--- config.mk ---
export PLATFORM = asap7
export DESIGN_NAME = rf_alu_sequencer
export DESIGN_NICKNAME = d
export VERILOG_FILES = /design/src/rtl/rf_alu_sequencer.sv
export SDC_FILE = /design/constraint.sdc
export NUM_CORES = 1
export LEC_CHECK = 0
export ABC_AREA = 1
export BUFFER_PORTS_ARGS = -buffer_cell BUFx4_ASAP7_75t_R
export CORE_UTILIZATION = 50
export CORNER = BC
export DETAILED_ROUTE_END_ITERATION = 16
export PLACE_DENSITY = 0.82
export SLEW_MARGIN = 5
export SYNTH_ARGS = -nofsm -noshare
export SYNTH_HDL_FRONTEND = slang
export SYNTH_SLANG_ARGS = --single-unit
--- constraint.sdc ---
# times in ps, capacitances in fF
create_clock -name Clk -period 601 [get_ports Clk]
set_clock_uncertainty 15 [all_clocks]
set_input_delay 90.15 -clock Clk [delete_from_list [all_inputs] [get_ports Clk]]
set_output_delay 90.15 -clock Clk [all_outputs]
set_load 2 [all_outputs]
--- src/rtl/rf_alu_sequencer.sv ---
// rtl/rf_alu_sequencer.sv - four-state execute sequencer wrapped around an 8x8 register file
module rf_alu_sequencer #(
    parameter int DATA_W = 8,
    parameter int ADDR_W = 3
) (
    input  logic                    Clk,
    input  logic                    rst_n,
    input  logic                    instr_valid,
    output logic                    instr_ready,
    input  logic [3+3*ADDR_W-1:0]   instr,
    output logic [ADDR_W-1:0]       RX,
    output logic [ADDR_W-1:0]       RY,
    input  logic [DATA_W-1:0]       busX,
    input  logic [DATA_W-1:0]       busY,
    output logic                    WEN,
    output logic [ADDR_W-1:0]       RW,
    output logic [DATA_W-1:0]       busW,
    output logic                    busy,
    output logic                    done,
    output logic [DATA_W-1:0]       result,
    output logic                    carry,
    output logic                    zero
);

    typedef enum logic [1:0] {IDLE, READ, EXEC, WB} state_t;

    localparam logic [2:0] OP_ADD = 3'b000;
    localparam logic [2:0] OP_SUB = 3'b001;
    localparam logic [2:0] OP_AND = 3'b010;
    localparam logic [2:0] OP_OR  = 3'b011;
    localparam logic [2:0] OP_XOR = 3'b100;
    localparam logic [2:0] OP_SLT = 3'b101;
    localparam logic [2:0] OP_MOV = 3'b110;

    state_t state, next_state;

    logic [2:0]        op_q;
    logic [ADDR_W-1:0] rd_q, rs_q, rt_q;
    logic [DATA_W-1:0] opa, opb;
    logic [DATA_W-1:0] alu_res;
    logic              alu_c;
    logic [DATA_W:0]   alu_sum;
    logic              a_lt_b;
    logic              accept;

    assign accept = instr_valid && instr_ready;

    always_ff @(posedge Clk or negedge rst_n) begin
        if (!rst_n) state <= IDLE;
        else        state <= next_state;
    end

    always_comb begin
        next_state = state;
        case (state)
            IDLE:    if (accept) next_state = READ;
            READ:    next_state = EXEC;
            EXEC:    next_state = WB;
            WB:      next_state = IDLE;
            default: next_state = IDLE;
        endcase
    end

    always_comb begin
        instr_ready = (state == IDLE);
        busy        = (state != IDLE);
        WEN         = (state == WB);
        done        = (state == WB);
    end

    // Write-back bus mirrors the registered result; RW tracks the latched rd.
    assign RW   = rd_q;
    assign busW = result;

    assign alu_sum = {1'b0, opa} + {1'b0, opb};
    assign a_lt_b  = (opa < opb);

    always_comb begin
        alu_res = '0;
        alu_c   = 1'b0;
        case (op_q)
            OP_ADD: begin alu_res = alu_sum[DATA_W-1:0]; alu_c = alu_sum[DATA_W]; end
            OP_SUB: begin alu_res = opa - opb;           alu_c = a_lt_b;          end
            OP_AND: alu_res = opa & opb;
            OP_OR:  alu_res = opa | opb;
            OP_XOR: alu_res = opa ^ opb;
            OP_SLT: alu_res = {{(DATA_W-1){1'b0}}, a_lt_b};
            OP_MOV: alu_res = opa;
            default: alu_res = DATA_W'({rs_q, rt_q});
        endcase
    end

    always_ff @(posedge Clk or negedge rst_n) begin
        if (!rst_n) begin
            op_q   <= '0;
            rd_q   <= '0;
            rs_q   <= '0;
            rt_q   <= '0;
            RX     <= '0;
            RY     <= '0;
            opa    <= '0;
            opb    <= '0;
            result <= '0;
            carry  <= 1'b0;
            zero   <= 1'b0;
        end else begin
            case (state)
                IDLE: if (accept) begin
                    op_q <= instr[3+3*ADDR_W-1 -: 3];
                    rd_q <= instr[3*ADDR_W-1 -: ADDR_W];
                    rs_q <= instr[2*ADDR_W-1 -: ADDR_W];
                    rt_q <= instr[ADDR_W-1:0];
                    RX   <= instr[2*ADDR_W-1 -: ADDR_W];
                    RY   <= instr[ADDR_W-1:0];
                end
                READ: begin
                    opa <= busX;
                    opb <= busY;
                end
                EXEC: begin
                    result <= alu_res;
                    carry  <= alu_c;
                    zero   <= (alu_res == '0);
                end
                default: ;
            endcase
        end
    end

endmodule
--- asap7_excerpts/config.mk ---
# Some lines of asap7/config.mk
# The design's config.mk overrides what is set with ?=.
export DONT_USE_CELLS          = *x1p*_ASAP7* *xp*_ASAP7*
export DONT_USE_CELLS          += SDF* ICG*
export IO_PLACER_H             ?= M4
export IO_PLACER_V             ?= M5
export MIN_ROUTING_LAYER       ?= M2
export MIN_CLK_ROUTING_LAYER   ?= M4
export MAX_ROUTING_LAYER       ?= M7
--- asap7_excerpts/tech.lef ---
# Some lines of asap7/lef/asap7_tech_1x_201209.lef
LAYER M1
  TYPE ROUTING ;
  DIRECTION VERTICAL ;
  PITCH 0.036 ;
  WIDTH 0.018 ;
END M1
LAYER M2
  TYPE ROUTING ;
  DIRECTION HORIZONTAL ;
  WIDTH 0.018 ;
  PITCH 0.045 0.036 ;
END M2
LAYER M3
  TYPE ROUTING ;
  DIRECTION VERTICAL ;
  PITCH 0.036 ;
  WIDTH 0.018 ;
END M3
LAYER M4
  TYPE ROUTING ;
  DIRECTION HORIZONTAL ;
  PITCH 0.048 ;
  WIDTH 0.024 ;
END M4
LAYER M5
  TYPE ROUTING ;
  DIRECTION VERTICAL ;
  PITCH 0.048 ;
  WIDTH 0.024 ;
END M5
LAYER M6
  TYPE ROUTING ;
  DIRECTION HORIZONTAL ;
  PITCH 0.064 ;
  WIDTH 0.032 ;
END M6
LAYER M7
  TYPE ROUTING ;
  DIRECTION VERTICAL ;
  PITCH 0.064 ;
  WIDTH 0.032 ;
  TYPE ROUTING ;
  DIRECTION VERTICAL ;
END M7
# Some lines of asap7/lef/asap7sc7p5t_28_R_1x_220121a.lef
SITE asap7sc7p5t
  CLASS CORE ;
  SIZE 0.054 BY 0.270 ;
END asap7sc7p5t
--- asap7_excerpts/setRC.tcl ---
# Some lines of asap7/setRC.tcl
# Resistance in kohm and capacitance in fF, per um of wire. Final timing uses extracted values instead.
set_layer_rc -layer M2 -resistance 4.62311E-02 -capacitance 1.84542E-01
set_layer_rc -layer M3 -resistance 3.63251E-02 -capacitance 1.53955E-01
set_layer_rc -layer M4 -resistance 2.03083E-02 -capacitance 1.89434E-01
set_layer_rc -layer M5 -resistance 1.93005E-02 -capacitance 1.71593E-01
set_layer_rc -layer M6 -resistance 1.18619E-02 -capacitance 1.76146E-01
set_layer_rc -layer M7 -resistance 1.25311E-02 -capacitance 1.47030E-01
set_wire_rc -signal -resistance 3.23151E-02 -capacitance 1.73323E-01
set_wire_rc -clock -resistance 5.13971E-02 -capacitance 1.44549E-01
--- asap7_excerpts/cells.lib ---
/* Excerpt of the cell library that the flow read, with its values unchanged. It holds, for a
   selection of cell families, the type with the most instances after synthesis. It also covers part
   of the worst setup path after synthesis. Some of that path's arcs have their delay table, in
   full. Of an arc's conditions, only those that set its delay on the path are kept. All files have
   the units and conditions of the first. Other cells, attributes and tables are omitted. */
/* asap7/lib/NLDM/asap7sc7p5t_INVBUF_RVT_FF_nldm_220122.lib.gz */
library (asap7sc7p5t_INVBUF_RVT_FF_nldm_211120) {
  delay_model : table_lookup;
  capacitive_load_unit (1,ff);
  leakage_power_unit : "1pW";
  time_unit : "1ps";
  voltage_unit : "1V";
  input_threshold_pct_fall : 50;
  input_threshold_pct_rise : 50;
  nom_temperature : 0;
  nom_voltage : 0.77;
  output_threshold_pct_fall : 50;
  output_threshold_pct_rise : 50;
  slew_lower_threshold_pct_fall : 10;
  slew_lower_threshold_pct_rise : 10;
  slew_upper_threshold_pct_fall : 90;
  slew_upper_threshold_pct_rise : 90;
  operating_conditions (PVT_0P77V_0C) {
    process : 1;
    temperature : 0;
    voltage : 0.77;
  }
  cell (INVx1_ASAP7_75t_R) {
    area : 0.04374;
    leakage_power () {
      value : 32.6162;
    }
    pin (Y) {
      direction : output;
      function : "!A";
    }
    pin (A) {
      direction : input;
      capacitance : 0.683716;
    }
  }
}
/* asap7/lib/NLDM/asap7sc7p5t_OA_RVT_FF_nldm_211120.lib.gz */
library (asap7sc7p5t_OA_RVT_FF_nldm_211120) {
  lu_table_template (delay_template_7x7_x1) {
    variable_1 : input_net_transition;
    variable_2 : total_output_net_capacitance;
  }
  cell (OAI21x1_ASAP7_75t_R) {
    area : 0.11664;
    pin (Y) {
      direction : output;
      function : "(!A1 * !A2) + (!B)";
      timing () {
        related_pin : "A2";
        timing_sense : negative_unate;
        timing_type : combinational;
        cell_fall (delay_template_7x7_x1) {
          index_1 ("5, 10, 20, 40, 80, 160, 320");
          index_2 ("0.72, 1.44, 2.88, 5.76, 11.52, 23.04, 46.08");
          values ( \
            "6.1407, 7.62529, 10.5357, 16.291, 27.7669, 50.6991, 96.5487", \
            "7.03989, 8.62288, 11.5487, 17.3292, 28.7951, 51.7664, 97.5718", \
            "8.36556, 10.1542, 13.3661, 19.3591, 30.8321, 53.7934, 99.5353", \
            "10.1684, 12.3779, 16.1787, 22.8269, 34.9538, 57.8568, 103.512", \
            "12.2802, 15.118, 19.957, 28.0669, 41.8763, 65.9036, 111.606", \
            "14.4928, 18.3007, 24.6923, 35.2034, 52.0272, 79.6169, 127.832", \
            "16.2646, 21.3055, 29.7408, 43.5864, 65.4117, 99.0525, 155.253" \
          );
        }
      }
    }
    pin (A1) {
      direction : input;
      capacitance : 1.23921;
    }
    pin (A2) {
      direction : input;
      capacitance : 1.07892;
    }
    pin (B) {
      direction : input;
      capacitance : 1.37889;
    }
  }
}
/* asap7/lib/NLDM/asap7sc7p5t_SIMPLE_RVT_FF_nldm_211120.lib.gz */
library (asap7sc7p5t_SIMPLE_RVT_FF_nldm_250407) {
  lu_table_template (delay_template_7x7) {
    variable_1 : input_net_transition;
    variable_2 : total_output_net_capacitance;
  }
  cell (FAx1_ASAP7_75t_R) {
    area : 0.20412;
    pin (CON) {
      direction : output;
      function : "(!A * !B) + (!A * !CI) + (!B * !CI)";
      timing () {
        related_pin : "CI";
        timing_sense : negative_unate;
        timing_type : combinational;
        when : "(!A * B)";
        cell_rise (delay_template_7x7) {
          index_1 ("5, 10, 20, 40, 80, 160, 320");
          index_2 ("0.72, 1.44, 2.88, 5.76, 11.52, 23.04, 46.08");
          values ( \
            "13.4748, 17.357, 24.9282, 39.8634, 69.5852, 128.93, 247.564", \
            "14.9002, 18.8075, 26.4331, 41.4159, 71.1427, 130.533, 249.192", \
            "17.9819, 21.8717, 29.5052, 44.5427, 74.3594, 133.754, 252.422", \
            "23.0376, 27.7676, 35.8551, 50.8996, 80.7694, 140.195, 258.893", \
            "29.8491, 36.0523, 46.5197, 63.7903, 93.7402, 153.196, 271.911", \
            "39.5308, 47.439, 60.9668, 83.2717, 119.301, 179.353, 298.026", \
            "53.6574, 63.7387, 81.1901, 110.409, 157.159, 230.078, 350.627" \
          );
        }
      }
    }
    pin (SN) {
      direction : output;
      function : "(A * B * !CI) + (A * !B * CI) + (!A * B * CI) + (!A * !B * !CI)";
    }
    pin (A) {
      direction : input;
      capacitance : 2.04328;
    }
    pin (B) {
      direction : input;
      capacitance : 2.24198;
    }
    pin (CI) {
      direction : input;
      capacitance : 1.65129;
    }
  }
  cell (NAND2x1_ASAP7_75t_R) {
    area : 0.08748;
    cell_leakage_power : 73.0228;
    leakage_power () {
      value : 73.0228;
    }
    pin (Y) {
      direction : output;
      function : "(!A) + (!B)";
      timing () {
        related_pin : "A";
        timing_sense : negative_unate;
        timing_type : combinational;
        cell_rise (delay_template_7x7) {
          index_1 ("5, 10, 20, 40, 80, 160, 320");
          index_2 ("0.72, 1.44, 2.88, 5.76, 11.52, 23.04, 46.08");
          values ( \
            "7.75494, 9.7572, 13.6493, 21.2951, 36.4812, 66.7706, 127.311", \
            "9.39398, 11.4082, 15.3268, 23.0008, 38.2052, 68.507, 129.047", \
            "12.2943, 14.6909, 18.764, 26.4519, 41.6977, 72.0438, 132.584", \
            "16.4925, 19.5726, 24.8797, 33.49, 48.736, 79.0879, 139.679", \
            "22.6271, 26.6672, 33.6571, 44.9163, 62.784, 93.2773, 153.858", \
            "31.9254, 37.2873, 46.4897, 61.2265, 84.8613, 121.191, 182.38", \
            "47.13, 54.009, 65.6682, 85.2453, 116.418, 164.373, 238.201" \
          );
        }
      }
    }
    pin (A) {
      direction : input;
      capacitance : 1.07898;
    }
    pin (B) {
      direction : input;
      capacitance : 1.08055;
    }
  }
  cell (NOR2x1_ASAP7_75t_R) {
    area : 0.08748;
    cell_leakage_power : 45.8729;
    leakage_power () {
      value : 45.8729;
    }
    pin (Y) {
      direction : output;
      function : "(!A * !B)";
    }
    pin (A) {
      direction : input;
      capacitance : 1.08944;
    }
    pin (B) {
      direction : input;
      capacitance : 1.10419;
    }
  }
}
# Yosys cells after proc, flatten, opt, wreduce, memory -nomap -nowiden
# Cells that the tools add are included.
[word_totals]
out_inout_bits = 31
latch_bits = 0
word_cells = 36
register_bits = 40
rom_bits = 0
ram_bits = 0
mem_count = 0
inputBits = 31
[classes]
n_addsub = 2
n_eq_ne = 10
div = 0
reduce_logical = 6
magnitude_cmp = 1
n_bitwise = 3
shifts = 0
mux = 4
mul = 0
[op_table]
columns = ["cell", "count"]
rows = [
  ["8-bit one-hot mux with 7 select lines", 1],
  ["8-bit by 8-bit adder with 9-bit output", 1],
  ["3-bit equality test, second input constant", 3],
  ["8-bit AND", 1],
  ["8-bit logical NOT", 1],
  ["8-bit < comparator", 1],
  ["8-bit bitwise OR", 1],
  ["2-bit one-hot mux with 4 select lines", 1],
  ["8-bit subtractor", 1],
  ["8-bit bitwise XOR", 1],
  ["3-bit by 2-bit equality test with 1-bit output, second input constant", 2],
  ["2-bit equality test, second input constant", 2],
  ["3-bit by 1-bit equality test with 1-bit output, second input constant", 1],
  ["3-bit logical NOT", 1],
  ["2-bit by 1-bit equality test with 1-bit output, second input constant", 1],
  ["2-bit logical NOT", 1],
  ["2-bit two-way mux", 1],
  ["2-bit by 1-bit != test with 1-bit output, second input constant", 1],
  ["1-bit one-hot mux with 2 select lines", 1],
  ["2-bit AND reduction", 1],
  ["2-bit nonzero test", 1],
  ["1-bit logical AND", 1],
]

# Logic depth before layout (Yosys ltp)
[depth]
ltp_word = 4
ltp_mapped = 15
depth_no_buf = 14

# Least setup slack after synthesis
# No wires, ideal clock.
[synth_path]
path_type = "register to register"
startpoint = "register opb[1]"
endpoint = "register zero"
arrival_time_ps = 252.1
t_required_ps = 580.0
setup_slack_ps = 328.0
synth_period_minus_slack_ps = 273.0
setup_ps = 6.0
n_path_buf = 0
stages_incl_launch_ff = 15
cell_sequence = "DFFASRHQNx1 > INVx2 > FAx1 > INVx1 > FAx1 > INVx1 > NAND2x1 > NAND2x1 > NOR2x1 > NAND3x1 > NOR2x1 > NAND2x1 > NOR2x1 > NAND3x1 > OAI21x1"
[synth_via]
elab_chain_len = 3
word_cells_on_any_way = 8
classes_between = "add/sub (2); order compare (1); mux (1); bitwise (3); reduce/logical (1)"
[synth_lines]
columns = ["item", "line_no", "source"]
rows = [
  ["start, declared", "39", "logic [DATA_W-1:0] opa, opb;"],
  ["start signal, assigned", "118", "opb <= busY;"],
  ["8-bit subtractor, or another cell as far along", "83", "OP_SUB: begin alu_res = opa - opb; alu_c = a_lt_b; end"],
  ["8-bit one-hot mux with 7 select lines *", "81", "case (op_q)"],
  ["8-bit logical NOT *", "123", "zero <= (alu_res == '0);"],
  ["end signal, assigned", "123", ""],
  ["end, declared", "22", "output logic zero"],
]
# Every way passes the cells marked *; elsewhere a longest branch is shown, timed or not.
# A chain may end at the register's enable or synchronous reset.

# Worst setup path in the final report
[layout_path]
startpoint = "register opa[1]"
endpoint = "register zero"
[layout_via]
elab_chain_len = 3
word_cells_on_any_way = 8
classes_between = "add/sub (2); order compare (1); mux (1); bitwise (3); reduce/logical (1)"
[layout_lines]
columns = ["item", "line_no", "source"]
rows = [
  ["start, declared", "39", ""],
  ["start signal, assigned", "117", "opa <= busX;"],
  ["8-bit subtractor, or another cell as far along", "83", ""],
  ["8-bit one-hot mux with 7 select lines *", "81", ""],
  ["8-bit logical NOT *", "123", ""],
]
# Marks and branches as above.

# The excerpt's cells in the synthesized netlist
[synth_cell_usage]
columns = ["cell", "count", "total_area_um2"]
rows = [
  ["NOR2x1", 59, 5.161],
  ["INVx1", 50, 2.187],
  ["NAND2x1", 42, 3.674],
  ["OAI21x1", 22, 2.566],
  ["FAx1", 3, 0.612],
  ["other types (30)", 210, 33.140],
  ["total", 386, 47.341],
]

# Worst setup path after synthesis, arc by arc
# No wires, ideal clock.
[synth_launch]
path_type = "register to register"
launch_clk_at_ps = 0.0
[synth_path_arcs]
columns = ["cell", "pins", "edges", "input_slew_ps", "fanout", "load_cap_fF", "cell_delay_ps", "t_out_ps"]
rows = [
  ["DFFASRHQNx1", "CLK -> QN", "rise -> rise", 0.0, 4, 4.40, 49.9, 49.9],
  ["INVx2", "A -> Y", "rise -> fall", 36.1, 7, 9.00, 22.2, 72.1],
  ["FAx1", "B -> CON", "fall -> rise", 29.0, 1, 0.68, 21.4, 93.5],
  ["INVx1", "A -> Y", "rise -> fall", 27.9, 2, 2.74, 15.6, 109.1],
  ["FAx1", "CI -> CON", "fall -> rise", 19.5, 3, 2.32, 26.4, 135.4],
  ["FAx1", "CON -> SN", "rise -> fall", 42.5, 1, 0.68, 13.8, 149.3],
  ["INVx1", "A -> Y", "fall -> rise", 20.5, 1, 1.08, 10.2, 159.5],
  ["NAND2x1", "A -> Y", "rise -> fall", 12.2, 1, 1.05, 7.5, 167.0],
  ["NAND2x1", "A -> Y", "fall -> rise", 12.6, 1, 1.10, 11.3, 178.3],
  ["NOR2x1", "B -> Y", "rise -> fall", 13.0, 1, 1.42, 9.7, 188.0],
  ["NAND3x1", "A -> Y", "fall -> rise", 12.7, 2, 1.72, 12.5, 200.5],
  ["NOR2x1", "B -> Y", "rise -> fall", 21.1, 1, 1.05, 10.1, 210.6],
  ["NAND2x1", "A -> Y", "fall -> rise", 12.7, 1, 1.10, 11.3, 221.9],
  ["NOR2x1", "B -> Y", "rise -> fall", 13.0, 1, 1.34, 9.5, 231.4],
  ["NAND3x1", "B -> Y", "fall -> rise", 12.9, 1, 1.08, 12.8, 244.2],
  ["OAI21x1", "A2 -> Y", "rise -> fall", 18.2, 1, 0.62, 7.9, 252.1],
]
[synth_capture]
arrival_time_ps = 252.1
t_required_ps = 580.0
setup_slack_ps = 328.0

==> impl_metrics.ini <==
[status]
status = completed

[place]
port_buffers = 61
dp_cells = 532
preCtsSetupSlack_ps = 305
dp_hpwl_um = 768
globalplace.congestion = 0.585

[worst_hold_path]
hold_class = flop to flop

[sta]
setup_viol = 0
drv_slew = 0
fin_crit_sh_pct = 50.8
hold_viol = 0
timing.final.crit_period_ps = 305
rsz0062_at_grt = false
setup_tns_ps = 0
fmax_mhz = 3280
relSlewSlack_pct = 52.0
worst_pin_slew_ps = 153
setup_ws_ps = 296

[floorplan]
io-pin-count = 62
row_count = 35
core-area_um2 = 91.3
fp.dieW_um = 11.7
fp.dieArea_um2 = 138
dieHeight_um = 11.7
start_util_pct = 51.8

[yosys]
ys_seq_area_share_pct = 32.0
ys_types = 35
netlist_area_um2 = 47.3
yosysWarningCount = 1
syn_avg_cell_area_um2 = 0.123
postSynthCellCount = 386
ys_ff_latch = 40

[cells_and_area]
nNetsFinal = 503
fin_cells = 540
area_delta_synth_final_pct = 18.4
diodes = 0
fillers = 508
drive_gt1_share_pct = 26.4

[clock_tree]
clkSinkCount = 40
root_buffer = BUFx2
post_cts.repair.setup_buffers = 0
clk_latency_ps = 42
numCtsBuffers = 5
cts_tree = built
cts_resized = 0
clk_path_buf_depth = 2
htreeDepth = 2
cts_hold_buf = 0
path_clk_slew_ps = 29

[grt]
grt_pass1_vias = 3081
gr-total-overflow = 0
grt_pass1_wl_um = 1460
grt_max_degree = 41
global_route.usage.total_pct = 8.25

[drt]
wl_m3_um = 432
drtPass1Iterations = 4
drt_first_iter_violations = 87
wl_per_cell_um = 1.66
dr_wl_m4_um = 88
via_count = 3286
wirelength_um = 896
drcViolationCount = 0
vias_per_cell = 6.09
drtAntennaViolNets = 0
wirelength_m2_um = 339

[setup_path]
startpoint_type = flop
cpMaxStageDelayCell = DFFASRHQNx1
crit_type = flop to flop
cpPeakStageDelay_ps = 76
cp.required_ps = 621
worstPathCellList = INVx4 > FAx1 > INVx1 > FAx1 > INVx1 > NAND2x1 > NAND2x1 > NOR2x1 > NAND3x1 > NOR2x1 > NAND2x1 > NOR2x1 > NAND3x1 > OAI21x1
crit_path_end_kind = flop
cp_data_arrival_time_ps = 325
worstPathMaxFanout = 7

[power_and_ir_drop]
ir_worst_vdd_v = 0.00462
p_leak_nw = 30.0
p_per_area_nw_per_um2 = 18900

[flow_run]
max-cap-violations = 0
## worst max-delay path, delay by kind of cell (launching register included)
family | cells | cell delay (ps)
compound gates | 1 | 8
fa+ha+maj | 2 | 65
buf+inv | 3 | 44
flops | 1 | 76
simple gates | 8 | 89
## synth_stat cells
| master | n | area, µm² |
|---|---|---|
| NOR2x1 | 59 | 5.16 |
| INVx1 | 50 | 2.19 |
| NAND2x1 | 42 | 3.67 |
| DFFASRHQNx1 | 40 | 15.2 |
| AO21x1 | 39 | 3.41 |
| OAI21x1 | 22 | 2.57 |
| AND3x1 | 18 | 1.57 |
| BUFx2 | 18 | 1.31 |
| AOI21x1 | 12 | 1.40 |
| NAND3x1 | 11 | 1.76 |
| AND2x2 | 9 | 0.787 |
| OA21x2 | 9 | 0.919 |
| INVx2 | 6 | 0.350 |
| NOR2x2 | 6 | 0.875 |
| XOR2x2 | 6 | 0.962 |
| BUFx6f | 5 | 0.729 |
| AOI22x1 | 4 | 0.583 |
| FAx1 | 3 | 0.612 |
| INVx4 | 3 | 0.262 |
| MAJx2 | 3 | 0.394 |
| NAND2x2 | 3 | 0.437 |
| AO21x2 | 2 | 0.204 |
| INVx3 | 2 | 0.146 |
| XNOR2x1 | 2 | 0.350 |
| XNOR2x2 | 2 | 0.321 |
| AND2x4 | 1 | 0.146 |
| AND4x1 | 1 | 0.102 |
| AO221x1 | 1 | 0.146 |
| BUFx4f | 1 | 0.117 |
| OA211x2 | 1 | 0.117 |
| OA22x2 | 1 | 0.146 |
| OAI22x1 | 1 | 0.146 |
| OR3x4 | 1 | 0.131 |
| OR4x1 | 1 | 0.102 |
| TIEHIx1 | 1 | 0.0437 |
## layer usage
metal | vias to the layer above | track usage (%)
M1 | 1325 | -
M2 | 1716 | 19.0
M3 | 207 | 16.6
M4 | 36 | 2.53
M5 | 2 | 2.16
M6 | 0 | 0
M7 | - | 0
## cell type report
cell class                 count  area (µm²)  share of cell area (%)
clock buffer                   7       0.773                    1.38
clock inverter                 1       0.102                   0.182
inverter                      61        2.95                    5.26
multi-input combinational    260        27.0                    48.2
sequential                    40        15.2                    27.1
tap                           70        2.04                    3.64
tie                           40        1.75                    3.12
timing repair buffer          61        6.23                    11.1
## per-stage QoR
step | instance area, µm² | utilization (%) | hold WS [ps] | power [mW]
after floorplan | 49.0 | - | 30.3 | 0.898
after global placement | 55.2 | 60.4 | 34.8 | 0.987
after detailed placement | 55.2 | 60.4 | 35.0 | 0.997
after CTS | 56.0 | 61.3 | 35.5 | 1.06
after global routing | 56.0 | 61.3 | 36.8 | 1.10
final | 56.0 | 61.3 | 35.0 | 1.06
## cells in the final DEF (no fill, tap or decap), drive strengths merged, types with 3 or more instances in the layout
cell,n
BUF,68
AND3,18
NAND3,11
AOI21,12
OAI21,22
AO21,41
FA,3
INV,62
MAJ,3
TIEHI,40
AND2,10
OA21,9
NAND2,45
AOI22,4
XOR2,6
NOR2,65
XNOR2,4
DFFASRHQN,40
## power breakdown
part	switching, mW	total (mW)	internal, mW	leakage, nW
combinational	0.415	0.740	0.325	24.7
clock	0.0355	0.0670	0.0315	0.680
sequential	0.0835	0.253	0.169	4.58
total	0.533	1.06	0.526	30.0
## state kept, by name, indices dropped and copies added (netlist names)
| register | flops |
|---|---|
| RW | 3 |
| rs_q | 3 |
| opa | 8 |
| opb | 8 |
| busW | 8 |
| carry | 1 |
| zero | 1 |
| state | 2 |
| op_q | 3 |
| rt_q | 3 |
## cells by family (layout without fill, tap and decap cells)
| group | after synthesis | after routing | share of synthesized area, % |
|---|---|---|---|
| compound gates | 92 | 92 | 20.4 |
| xor+xnor | 10 | 10 | 3.45 |
| fa+ha+maj | 6 | 6 | 2.13 |
| buf+inv | 85 | 130 | 10.8 |
| flops | 40 | 40 | 32.0 |
| other cells | 1 | 40 | 0.0924 |
| simple gates | 152 | 152 | 31.2 |
## worst paths after layout
path                                      from                   to  slack [ps]  cells after the start
min in group asynchronous                rst_n    RW[1]$_DFFE_PN0P_          38                      1
hold reg to reg            busW[5]$_DFFE_PN0P_  busW[5]$_DFFE_PN0P_          35                      2
max in group asynchronous                rst_n   opa[6]$_DFFE_PN0P_         505                      1
setup reg to reg            opa[1]$_DFFE_PN0P_     zero$_DFFE_PN0P_         296                     14
hold / removal             busW[5]$_DFFE_PN0P_  busW[5]$_DFFE_PN0P_          35                      2
setup / recovery            opa[1]$_DFFE_PN0P_     zero$_DFFE_PN0P_         296                     14
Power figures use the tool's default switching activity.
